`src/rtl/bcd_conv_ctrl.sv`:
```
// bcd_conv_ctrl: handshaked binary-to-BCD converter (shift-and-add-3).
// One operand bit is consumed per SHIFT cycle, so a conversion takes BIN_W
// cycles. The result is held in DONE until the consumer takes it.
// Optional build macro: BCD_CONV_CTRL_BLANK_EN enables the leading-zero
// blank mask; without it, blank is tied to zero.

// Per-digit correction: a digit of 5 or more is bumped by 3 so that the
// following left shift carries into the next decade.
module bcd_conv_ctrl_dig (
  input  logic [3:0] d,
  output logic [3:0] q
);
  assign q = (d >= 4'd5) ? d + 4'd3 : d;
endmodule

module bcd_conv_ctrl #(
  parameter int BIN_W  = 8,
  parameter int DIGITS = 3
) (
  input  logic                  clk,
  input  logic                  rst,
  input  logic                  in_valid,
  output logic                  in_ready,
  input  logic [BIN_W-1:0]      bin,
  output logic                  busy,
  output logic                  out_valid,
  input  logic                  out_ready,
  output logic [4*DIGITS-1:0]   bcd,
  output logic [DIGITS-1:0]     blank
);

  localparam int CW = $clog2(BIN_W + 1);
  localparam int BW = 4 * DIGITS;

  localparam logic [1:0] S_IDLE  = 2'd0;
  localparam logic [1:0] S_SHIFT = 2'd1;
  localparam logic [1:0] S_DONE  = 2'd2;

  logic [1:0]         state;
  logic [BIN_W-1:0]   opnd;
  logic [BW-1:0]      bcd_r;
  logic [CW-1:0]      cnt;

  logic [BW-1:0]       bcd_adj;
  logic [BW+BIN_W-1:0] shf;
  logic [BW-1:0]       bcd_nxt;
  logic [BIN_W-1:0]    opnd_nxt;
  logic                last_shift;

  // Digit correctors, one per decade
  genvar g;
  generate
    for (g = 0; g < DIGITS; g++) begin : g_dig
      bcd_conv_ctrl_dig u_dig (
        .d (bcd_r[4*g +: 4]),
        .q (bcd_adj[4*g +: 4])
      );
    end
  endgenerate

  // The operand MSB shifts into BCD bit 0; the top BCD bit falls off, which
  // cannot lose information while 10^DIGITS > 2^BIN_W - 1.
  assign shf        = {bcd_adj, opnd} << 1;
  assign bcd_nxt    = shf[BW+BIN_W-1:BIN_W];
  assign opnd_nxt   = shf[BIN_W-1:0];
  assign last_shift = (state == S_SHIFT) && (cnt == CW'(1));

  // Controller state, working registers and bit counter
  always_ff @(posedge clk) begin
    if (rst) begin
      state <= S_IDLE;
      opnd  <= '0;
      bcd_r <= '0;
      cnt   <= '0;
    end else begin
      case (state)
        S_IDLE: begin
          if (in_valid) begin
            opnd  <= bin;
            bcd_r <= '0;
            cnt   <= CW'(BIN_W);
            state <= S_SHIFT;
          end
        end
        S_SHIFT: begin
          bcd_r <= bcd_nxt;
          opnd  <= opnd_nxt;
          cnt   <= cnt - CW'(1);
          if (last_shift) state <= S_DONE;
        end
        S_DONE: begin
          if (out_ready) state <= S_IDLE;
        end
        default: state <= S_IDLE;
      endcase
    end
  end

  // Handshake/status decode; in_ready is masked while reset is asserted
  assign in_ready  = (state == S_IDLE) && !rst;
  assign busy      = (state == S_SHIFT);
  assign out_valid = (state == S_DONE);
  assign bcd       = bcd_r;

`ifdef BCD_CONV_CTRL_BLANK_EN
  logic [DIGITS-1:0] blank_nxt;
  logic [DIGITS-1:0] blank_r;
  logic              zero_above;

  // Digit k blanks when it and every higher digit of the final result are
  // zero; digit 0 is always shown so a zero result still displays "0".
  always_comb begin
    blank_nxt  = '0;
    zero_above = 1'b1;
    for (int k = DIGITS - 1; k >= 1; k--) begin
      zero_above   = zero_above && (bcd_nxt[4*k +: 4] == 4'd0);
      blank_nxt[k] = zero_above;
    end
  end

  // Latch the mask on the edge that enters DONE so it is held with bcd
  always_ff @(posedge clk) begin
    if (rst)             blank_r <= '0;
    else if (last_shift) blank_r <= blank_nxt;
  end

  assign blank = blank_r;
`else
  assign blank = '0;
`endif

endmodule
```
`config.mk`:
```
export PLATFORM = asap7
export DESIGN_NAME = bcd_conv_ctrl
export DESIGN_NICKNAME = d
export VERILOG_FILES = /design/src/rtl/bcd_conv_ctrl.sv
export SDC_FILE = /design/constraint.sdc
export NUM_CORES = 1
export LEC_CHECK = 0
export BUFFER_PORTS_ARGS = -buffer_cell BUFx3_ASAP7_75t_R
export CELL_PAD_IN_SITES_DETAIL_PLACEMENT = 1
export CELL_PAD_IN_SITES_GLOBAL_PLACEMENT = 1
export CORE_ASPECT_RATIO = 0.9
export CORE_UTILIZATION = 44
export CORNER = WC
export DETAILED_ROUTE_END_ITERATION = 10
export PLACE_DENSITY = 0.83
export SLEW_MARGIN = 20
export SYNTH_ARGS = -nofsm -noshare
export SYNTH_HDL_FRONTEND = slang
export SYNTH_HIERARCHICAL = 1
export SYNTH_MINIMUM_KEEP_SIZE = 0
export SYNTH_SLANG_ARGS = --single-unit
```
`constraint.sdc`:
```
# times in ps, capacitances in fF
create_clock -name clk -period 380 [get_ports clk]
set_clock_uncertainty 15 [all_clocks]
set_input_delay 57 -clock clk [delete_from_list [all_inputs] [get_ports clk]]
set_output_delay 57 -clock clk [all_outputs]
set_load 2 [all_outputs]
```
# Word-level counts from Yosys, hierarchy flattened
# Index checks and enable logic that the tools add are counted.
op_classes:
  addsub: 4
  order_cmp: 3
  eq_ne: 6
  muxes: 13
  reduce_logical: 7
ops:
  columns: ["operator", "count"]
  rows:
  - ["one-hot mux 12 bit (2 select lines)", 1]
  - ["one-hot mux 8 bit (2 select lines)", 1]
  - [">= comparator 4 x 3 -> 1 bit, second input constant", 3]
  - ["2-to-1 mux 12 bit", 1]
  - ["2-to-1 mux 4 bit", 3]
  - ["adder 4 x 2 -> 4 bit, second input constant", 2]
  - ["2-to-1 mux 8 bit", 1]
  - ["one-hot mux 4 bit (2 select lines)", 1]
  - ["2-to-1 mux 2 bit", 3]
  - ["one-hot mux 2 bit (3 select lines)", 1]
  - ["== test 4 x 1 -> 1 bit, second input constant", 1]
  - ["!= test 2 x 1 -> 1 bit, second input constant", 2]
  - ["subtractor 4 x 1 -> 4 bit, second input constant", 1]
  - ["adder 3 x 2 -> 3 bit, second input constant", 1]
  - ["2-to-1 mux 3 bit", 1]
  - ["AND reduction 3 bit", 1]
  - ["== test 2 x 1 -> 1 bit, second input constant", 1]
  - ["== test 2 bit, second input constant", 1]
  - ["logical AND 1 bit", 2]
  - ["logical NOT 2 bit", 1]
  - ["!= test 2 bit, second input constant", 1]
  - ["AND reduction 2 bit", 1]
  - ["nonzero test 2 bit", 1]
  - ["logical NOT 1 bit", 1]
totals:
  ff_bits: 26
  inputBits: 12
  out_inout_bits: 18
  elab_cells: 37

# Depth between registers and ports, before layout
# Gate-level depths: netlist of run 1.
depth:
  ltp_word: 4
  ltp_mapped: 6
  ltp_nobuf: 6

# By module
# Netlist of run 1, hierarchy kept.
by_module_without_submodules:
  columns: ["module", "instances", "cells_each", "area_each_um2", "seq_area_each_um2"]
  rows:
  - ["bcd_conv_ctrl", 1, 136, 18.079, 7.582]
  - ["bcd_conv_ctrl_dig", 3, 13, 1.283, 0.000]

# Worst setup path after synthesis of run 1
# No wires, ideal clock.
synth_path:
  path_type: "register to register"
  startpoint: "register bcd_r[0] (netlist: bcd[0])"
  endpoint: "register bcd_r[2] (netlist: bcd[2])"
  setup_ps: 28.4
  arrival_ps: 307.4
  required_time_ps: 336.6
  setup_slack_ps: 29.2
  path_stages_with_launch: 7
  path_buffers: 0
  synth_period_minus_slack_ps: 350.8
  path_cell_list: "DFFHQNx1 INVx1 INVx1 OA211x2 NOR2x1 AO32x1 AND2x2"
synth_between:
  elab_chain_len: 3
  word_cells_on_any_way: 4
  cone_classes: "1 x add/sub; 1 x order compare; 2 x mux"
synth_lines:
  columns: ["element", "line_no", "rtl"]
  rows:
  - ["from (decl)", "41", "logic [BW-1:0] bcd_r;"]
  - ["from (signal assigned)", "86", "bcd_r <= bcd_nxt;"]
  - ["adder 4 x 2 -> 4 bit or >= comparator 4 x 3 -> 1 bit (tied branches)", "13", "assign q = (d >= 4'd5) ? d + 4'd3 : d;"]
  - ["2-to-1 mux 4 bit (*)", "13", null]
  - ["via bcd_adj[1]", "44", "logic [BW-1:0] bcd_adj;"]
  - ["one-hot mux 12 bit (2 select lines) (*)", "76", "case (state)"]
# The timed path passes the listed nets; every way through them passes the cells marked *.
# A chain may end at the register's enable or synchronous reset.

# Worst setup path after layout of run 1
layout_path:
  startpoint: "register state[1]"
  endpoint: "output busy"
layout_between:
  elab_chain_len: 1
layout_lines:
  columns: ["element", "line_no", "rtl"]
  rows:
  - ["from (decl)", "39", "logic [1:0] state;"]
  - ["from (signal assigned)", "71", "state <= S_IDLE;"]
  - ["from (signal assigned)", "82", "state <= S_SHIFT;"]
  - ["from (signal assigned)", "89", "if (last_shift) state <= S_DONE;"]
  - ["== test 2 x 1 -> 1 bit", "101", "assign busy = (state == S_SHIFT);"]
  - ["to (decl)", "25", "output logic busy,"]
# Every way passes these cells.

==> impl_metrics.json, run 1 <==
{
  "rows": 24,
  "final_cell_mix": "29 x BUFx3, 25 x DFFHQNx1, 21 x INVx1",
  "clockBufferDepth": 2,
  "p_leak_uw": 0.352,
  "m3_length_um": 225,
  "path_clk_slew_ps": 72,
  "nets": 224,
  "die_h_um": 8.66,
  "cp-endpoint": "busy",
  "outcome": "completed",
  "powerDensity_nw_per_um2": 4940,
  "reg2reg_depth": 6,
  "reg2reg_from": "state[1]",
  "r2r_end": "bcd[2]",
  "cts_root_buf": "BUFx2",
  "r2r_setup_slack_ps": 17,
  "clock.fmax_ghz": 2.69,
  "dieArea_um2": 81.4,
  "wire_per_inst_um": 1.66,
  "final_common_cell": "BUFx3",
  "grt_pass1_wl_um": 709,
  "clock-sinks": 26,
  "syn_area_um2": 21.7,
  "globalRouteTotalUtil_pct": 6.74,
  "syn_to_final_growth_pct": 20.8,
  "crit_top_cell": "BUFx6f",
  "gp_congestion": 0.479,
  "path_buf_inv": 3,
  "drv_cap": 0,
  "slowest_stage": "DFFHQNx2",
  "layout-drive-gt1-share_pct": 47.9,
  "antenna_left": 0,
  "endpoint_kind": "primary output",
  "viasPerCell": 6.35,
  "finalCriticalPeriod_ps": 372,
  "path_delay_family": "flip-flops",
  "start_kind": "flip-flop",
  "cp_max_fo": 4,
  "holdCritPathClass": "input pin to flip-flop",
  "io_pins": 30,
  "overflow": 0,
  "layout_setup_ws_ps": 7.90,
  "crit_arrival_ps": 300,
  "die_w_um": 9.40,
  "synthCells": 173,
  "clock_latency_ps": 78,
  "pre_cts_slack_ps": 32.1,
  "cp_num_cells": 4,
  "timing.critical_path.from": "state[1]",
  "grt_max_degree": 19,
  "first_pass_iters": 3,
  "drt_iter0_drc": 50,
  "wirelength_um": 431,
  "slowest_delay_ps": 120,
  "grt_pass1_vias": 1642,
  "antennaDiodeCount": 0,
  "m2_length_um": 161,
  "drc": 0,
  "tightest_slew_ps": 106,
  "hold_viol": 0,
  "rsz0062_at_grt": "true",
  "cts_tree": "built",
  "start_util_pct": 45.6,
  "cts_made_buffers": 3,
  "crit_type": "flip-flop to primary output",
  "vdd_drop_max_uv": 1380,
  "m4_length_um": 24,
  "slew_headroom_pct": 66.9,
  "yosys_warnings": 35,
  "synth_area_per_cell_um2": 0.125,
  "cts_max_level": 1,
  "fin_crit_sh_pct": 97.9,
  "io_buffers": 26,
  "setup_viol": 0,
  "maxSlewViolCount": 0,
  "dp_hpwl_um": 314,
  "crit_chain": "BUFx6f -> NAND2x2 -> INVx2 -> BUFx6f",
  "via_count": 1645,
  "fin_util_pct": 55.0,
  "core_area_um2": 47.6,
  "required_ps": 308
}
[area by class of cell]
cell class | count | area, µm²
multi-input cells | 104 | 11.5
repair buffers | 48 | 4.07
clock buffers | 3 | 0.219
tie cells | 3 | 0.131
inverters | 26 | 1.24
well taps | 48 | 1.40
flip-flops and latches | 26 | 7.60
fillers | 358 | 21.4
clock inverters | 1 | 0.0729
[sequential cells by signal, summed over array words and instances, names as in the netlist]
register,flops
opnd,8
cnt,4
state,2
bcd,12
[routing by layer]
metal / vias to the layer above / GRT usage (%) / part of all wire (%)
M1: 668 / - / -
M2: 898 / 13.0 / 37
M3: 57 / 14.3 / 52
M4: 22 / 2.18 / 5.6
M5: 0 / 3.07 / 4.6
M6: 0 / 0 / 0
M7: - / 0 / 0
[report_power, final]
part           internal (µW)  switching (µW)  leakage (µW)
sequential              68.5            3.20        0.0696
clock                   7.41            19.9       0.00389
combinational           14.8            15.1         0.278
total                   90.8            38.2         0.352
[what timing repair did]
action | 4_1_cts | 5_1_grt
gates cloned | 0 | 0
hold buffers | 7 | 0
gates resized for setup | 4 | 0
setup buffers | 4 | 4
endpoints found under the hold margin | 9 | 0
endpoints found under the setup margin | 3 | 11
pin swaps | 1 | 1
[per-stage QoR]
stage | hold WS, ps | TNS (ps) | instance area (µm²) | total power [µW] | cells
floorplan | 62.7 | 0 | 21.8 | 97.8 | 175
global placement | 73.3 | 0 | 24.6 | 101 | 240
global route | 2.57 | -6.05 | 26.2 | 133 | 259
CTS | 4.43 | -3.72 | 25.8 | 129 | 255
finish | 6.65 | 0 | 26.2 | 129 | 259
detailed placement | 73.3 | 0 | 24.6 | 101 | 240
[how the worst min path moves through the flow]
stage               startpoint       to  slack [ps]  cells past startpoint
detailed placement     opnd[5]  opnd[5]          73                      1
floorplan               bin[3]  opnd[3]          63                      2
global placement       opnd[6]  opnd[6]          73                      1
finish                     rst  opnd[1]           7                      3
global route            bin[0]  opnd[0]           3                      3
CTS                     bin[0]  opnd[0]           4                      3
[worst min-delay path, stage by stage]
cell	delay, ps
BUFx2	19
BUFx3	36
AOI211x1	20
Note: power is estimated with default switching activity, not from simulation.
==> inputs of run 2 (changes only) <==
CORE_UTILIZATION = 45   (was 44)
PLACE_DENSITY = 0.85   (was 0.83)
clock period = 480 ps   (was 380 ps; I/O delays follow)
==> run 2 against run 1 <==
  * Utilization fell by 2.3 points
  * Sequential share of layout area rose by 1.4 points
  * Critical path depth did not move
  * Wire length fell by 2.6%
  * Die area fell by 1.7%
  * Worst setup slack improved by 18 ps
  * Design area fell by 4.9%
==> impl_metrics.json, run 2 (synthesized netlist as in run 1, its figures left out) <==
{
  "drt_iter0_drc": 27,
  "syn_to_final_growth_pct": 14.9,
  "final_area_um2": 24.9,
  "required_ps": 393,
  "r2r_end": "opnd[2]",
  "reg2reg_from": "state[0]",
  "final_cell_mix": "27 x BUFx3, 26 x DFFHQNx1, 21 x INVx1",
  "m3_length_um": 210,
  "globalRouteTotalUtil_pct": 6.65,
  "wire_per_inst_um": 1.72,
  "hold_viol": 0,
  "setup_viol": 0,
  "crit_type": "flip-flop to primary output",
  "timing.critical_path.from": "state[0]",
  "reg2reg_depth": 4,
  "final_common_cell": "BUFx3",
  "outcome": "completed",
  "die_h_um": 8.58,
  "gp_congestion": 0.518,
  "maxSlewViolCount": 0,
  "pre_cts_slack_ps": 74.1,
  "fin_crit_sh_pct": 94.5,
  "crit_arrival_ps": 367,
  "overflow": 0,
  "grt_max_degree": 19,
  "powerDensity_nw_per_um2": 4030,
  "drv_cap": 0,
  "viasPerCell": 6.41,
  "layout_setup_ws_ps": 26.3,
  "grt_pass1_vias": 1547,
  "cp-endpoint": "busy",
  "r2r_setup_slack_ps": 100,
  "cts_max_level": 1,
  "slew_headroom_pct": 53.5,
  "antennaDiodeCount": 0,
  "clockBufferDepth": 2,
  "m4_length_um": 31,
  "path_clk_slew_ps": 74,
  "first_pass_iters": 3,
  "m2_length_um": 162,
  "clock_latency_ps": 77,
  "cts_root_buf": "BUFx2",
  "p_leak_uw": 0.326,
  "cts_tree": "built",
  "grt_pass1_wl_um": 692,
  "rsz0062_at_grt": "false",
  "nets": 209,
  "holdCritPathClass": "input pin to flip-flop",
  "core_area_um2": 47.2,
  "cp_max_fo": 18,
  "vdd_drop_max_uv": 1010,
  "min_from": "out_ready",
  "finalCriticalPeriod_ps": 454,
  "hold-worst-slack_ps": 5.89,
  "via_count": 1565,
  "start_kind": "flip-flop",
  "clock.fmax_ghz": 2.20,
  "cts_made_buffers": 3,
  "fin_setup_tns_ps": 0,
  "rows": 24,
  "drc": 0,
  "slowest_stage": "DFFHQNx1",
  "die_w_um": 9.32,
  "whs_path_depth": 3,
  "largest_reg_flops": 12,
  "tightest_slew_ps": 149,
  "dp_hpwl_um": 316,
  "start_util_pct": 45.9,
  "clock-sinks": 26,
  "io_pins": 30,
  "antenna_left": 0,
  "wirelength_um": 420,
  "layout-drive-gt1-share_pct": 43.4,
  "slowest_delay_ps": 111,
  "io_buffers": 26,
  "endpoint_kind": "primary output",
  "placed_cell_area_um2": 24.3,
  "crit_chain": "INVx4 -> NAND2x2 -> INVx2 -> BUFx3",
  "dieArea_um2": 80.0
}
## run 2: cell count changes in the layout (fill, tap and decap cells not counted)
cell      change
DFFHQNx2      -1
BUFx2        -11
BUFx3         -2
BUFx6f        -2
DFFHQNx1      +1
## run 2: power by group
group / switching (µW) / leakage (µW) / internal (µW)
logic: 11.3 / 0.253 / 9.93
clock network: 16.1 / 0.00389 / 5.87
registers: 2.54 / 0.0692 / 54.2
## run 2: what timing repair did
| item | in CTS | in global routing |
|---|---|---|
| setup buffers | 1 | 2 |
| hold buffers | 0 | 1 |
| hold endpoints to repair | 0 | 1 |
| setup endpoints to repair | 1 | 1 |
| pin swaps | 0 | 0 |
| gates resized for setup | 0 | 0 |
## run 2: critical path: cells and delay by family, from the launching register on
family | cells | cell delay, ps
flops | 1 | 111
simple gates | 1 | 68
buf+inv | 3 | 108
## run 2: cell type report
class                      count  area (µm²)
fill                         328        22.3
multi-input combinational    104        11.5
sequential                    26        7.58
timing repair buffer          33        2.80
tap                           48        1.40
inverter                      26        1.24
clock buffer                   3       0.219
tie                            3       0.131
clock inverter                 1      0.0729
## run 2: per-layer routing
layer	GRT usage [%]	vias up	part of all wire, %
M1	-	638	-
M2	13.7	844	39
M3	13.8	64	50
M4	2.25	19	7.4
M5	2.36	0	3.6
M6	0	0	0
M7	0	-	0
## run 2: how the worst min path moves through the flow
| stage | end | slack (ps) |
|---|---|---|
| after floorplan | opnd[3] | 70 |
| after global placement | opnd[3] | 74 |
| after detailed placement | opnd[4] | 75 |
| after CTS | opnd[1] | 1 |
| after global routing | state[1] | 3 |
| final | state[1] | 6 |
## run 2: stage by stage
step	utilization (%)	power (µW)	instances
3_5_place_dp	51.5	79.9	236
4_1_cts	52.2	99.9	241
3_3_place_gp	51.5	79.3	236
5_1_grt	52.7	103	244
2_1_floorplan	-	77.5	175
6_report	52.7	100	244
==> inputs of run 3 (changes only) <==
CTS_BUF_LIST = BUFx8_ASAP7_75t_R   (was default)
==> run 3 against run 2 <==
  * Die area is the same
  * Worst setup slack lost 9.2 ps
  * Register-to-register slack worse by 22 ps
  * Total power rose by 12%
  * Largest cell class unchanged
  * First-iteration DRC count decreased by 11%
  * Design area unchanged
  * Via count fell by 0.70%
  * Critical path depth unchanged
  * Combinational power shrank 3%
  * Hold slack improved by 21 ps
  * Global-route usage about the same
  * Utilization did not move
==> impl_metrics.json, run 3 (synthesized netlist as in run 1, its figures left out) <==
{
  "path_clk_slew_ps": 28,
  "hold_buffers": 0,
  "cts_root_buf": "BUFx8",
  "cts_made_buffers": 3,
  "start_kind": "flip-flop",
  "cts_max_level": 1,
  "tightest_slew_ps": 148,
  "rsz0062_at_grt": "false",
  "crit_type": "flip-flop to primary output",
  "dieArea_um2": 80.0,
  "drv_cap": 0,
  "die_w_um": 9.32,
  "drt_iter0_drc": 24,
  "required_ps": 393,
  "clockBufferDepth": 2,
  "clock_latency_ps": 66,
  "p_leak_uw": 0.328,
  "via_count": 1554,
  "io_pins": 30,
  "hold_viol": 0,
  "die_h_um": 8.58,
  "gp_congestion": 0.518,
  "globalRouteTotalUtil_pct": 6.65,
  "first_pass_iters": 2,
  "grt_use_m2_pct": 13.8,
  "endpoint_kind": "primary output",
  "dp_hpwl_um": 316,
  "grtUsagem4_pct": 2.40,
  "overflow": 0,
  "rows": 24,
  "clock.fmax_ghz": 2.16,
  "ctsResizeCount": 0,
  "maxSlewViolCount": 0,
  "grt_pass1_vias": 1546,
  "fin_setup_tns_ps": 0,
  "largest_reg_flops": 12,
  "cts_tree": "built",
  "io_buffers": 26,
  "crit_arrival_ps": 376,
  "nets": 205,
  "grt_util_m3_pct": 13.7,
  "syn_to_final_growth_pct": 14.9,
  "cp_max_fo": 18,
  "clock-sinks": 26,
  "outcome": "completed",
  "finalCriticalPeriod_ps": 463,
  "antennaDiodeCount": 0,
  "holdCritPathClass": "input pin to flip-flop",
  "viasPerCell": 6.48,
  "setup_viol": 0,
  "antenna_left": 0,
  "final_cell_mix": "26 x DFFHQNx1, 26 x BUFx3, 21 x INVx1",
  "layout-drive-gt1-share_pct": 42.2,
  "top_usage_layer": "M2",
  "wire_per_inst_um": 1.75,
  "slew_headroom_pct": 53.7,
  "drc": 0,
  "core_area_um2": 47.2,
  "wirelength_um": 420,
  "grt_pass1_wl_um": 692,
  "fin_crit_sh_pct": 96.4,
  "fin_util_pct": 52.7,
  "vdd_drop_max_uv": 1270,
  "start_util_pct": 45.9,
  "cts_setup_buffers": 0,
  "powerDensity_nw_per_um2": 4510,
  "grt_max_degree": 19
}
## run 3: cell count changes in the layout (fill, tap and decap cells not counted)
| cell | before | now |
|---|---|---|
| BUFx3 | 27 | 26 |
| BUFx8 | 0 | 3 |
| BUFx2 | 9 | 3 |
## run 3: path summary, 6_finish.rpt
| check | startpoint | endpoint | slack, ps | cells after the start |
|---|---|---|---|---|
| hold / removal | rst | opnd[1] | 27 | 2 |
| hold reg to reg | opnd[4] | opnd[4] | 75 | 1 |
| setup / recovery | state[0] | busy | 17 | 4 |
| setup reg to reg | state[0] | opnd[2] | 78 | 4 |
## run 3: final cells by class
type                            instances  area, µm²
Sequential cell                        26       7.58
Tap cell                               48       1.40
Fill cell                             324       22.3
Clock inverter                          1     0.0729
Inverter                               26       1.24
Tie cell                                3      0.131
Timing Repair Buffer                   29       2.49
Multi-Input combinational cell        104       11.5
Clock buffer                            3      0.525
## run 3: stage by stage
stage / instances / hold WS [ps] / area (µm²) / power (µW) / setup slack (ps)
floorplan: 175 / 70.5 / 21.8 / 77.5 / 129
global placement: 236 / 73.9 / 24.3 / 79.3 / 86.7
detailed placement: 236 / 74.7 / 24.3 / 79.9 / 74.1
CTS: 240 / 25.9 / 24.9 / 112 / 18.1
global route: 240 / 26.7 / 24.9 / 115 / 4.88
finish: 240 / 26.9 / 24.9 / 112 / 17.1
## run 3: power breakdown
| group | internal [µW] | leakage [µW] | switching, µW |
|---|---|---|---|
| Clock | 17.4 | 0.0110 | 16.6 |
| Combinational | 9.62 | 0.247 | 10.9 |
| Sequential | 54.5 | 0.0692 | 2.80 |
| Total | 81.5 | 0.328 | 30.3 |
## run 3: critical path: stages (launching register included)
cell	delay [ps]
DFFHQNx1	117
INVx4	47
NAND2x2	72
INVx2	32
BUFx3	38
## run 3: routing by layer
metal | vias to the layer above | wire [µm] | share of wire [%]
M7 | - | 0 | 0
M6 | 0 | 0 | 0
M5 | 0 | 16 | 3.8
M4 | 19 | 30 | 7.1
M3 | 62 | 209 | 50
M2 | 843 | 164 | 39
M1 | 630 | - | -
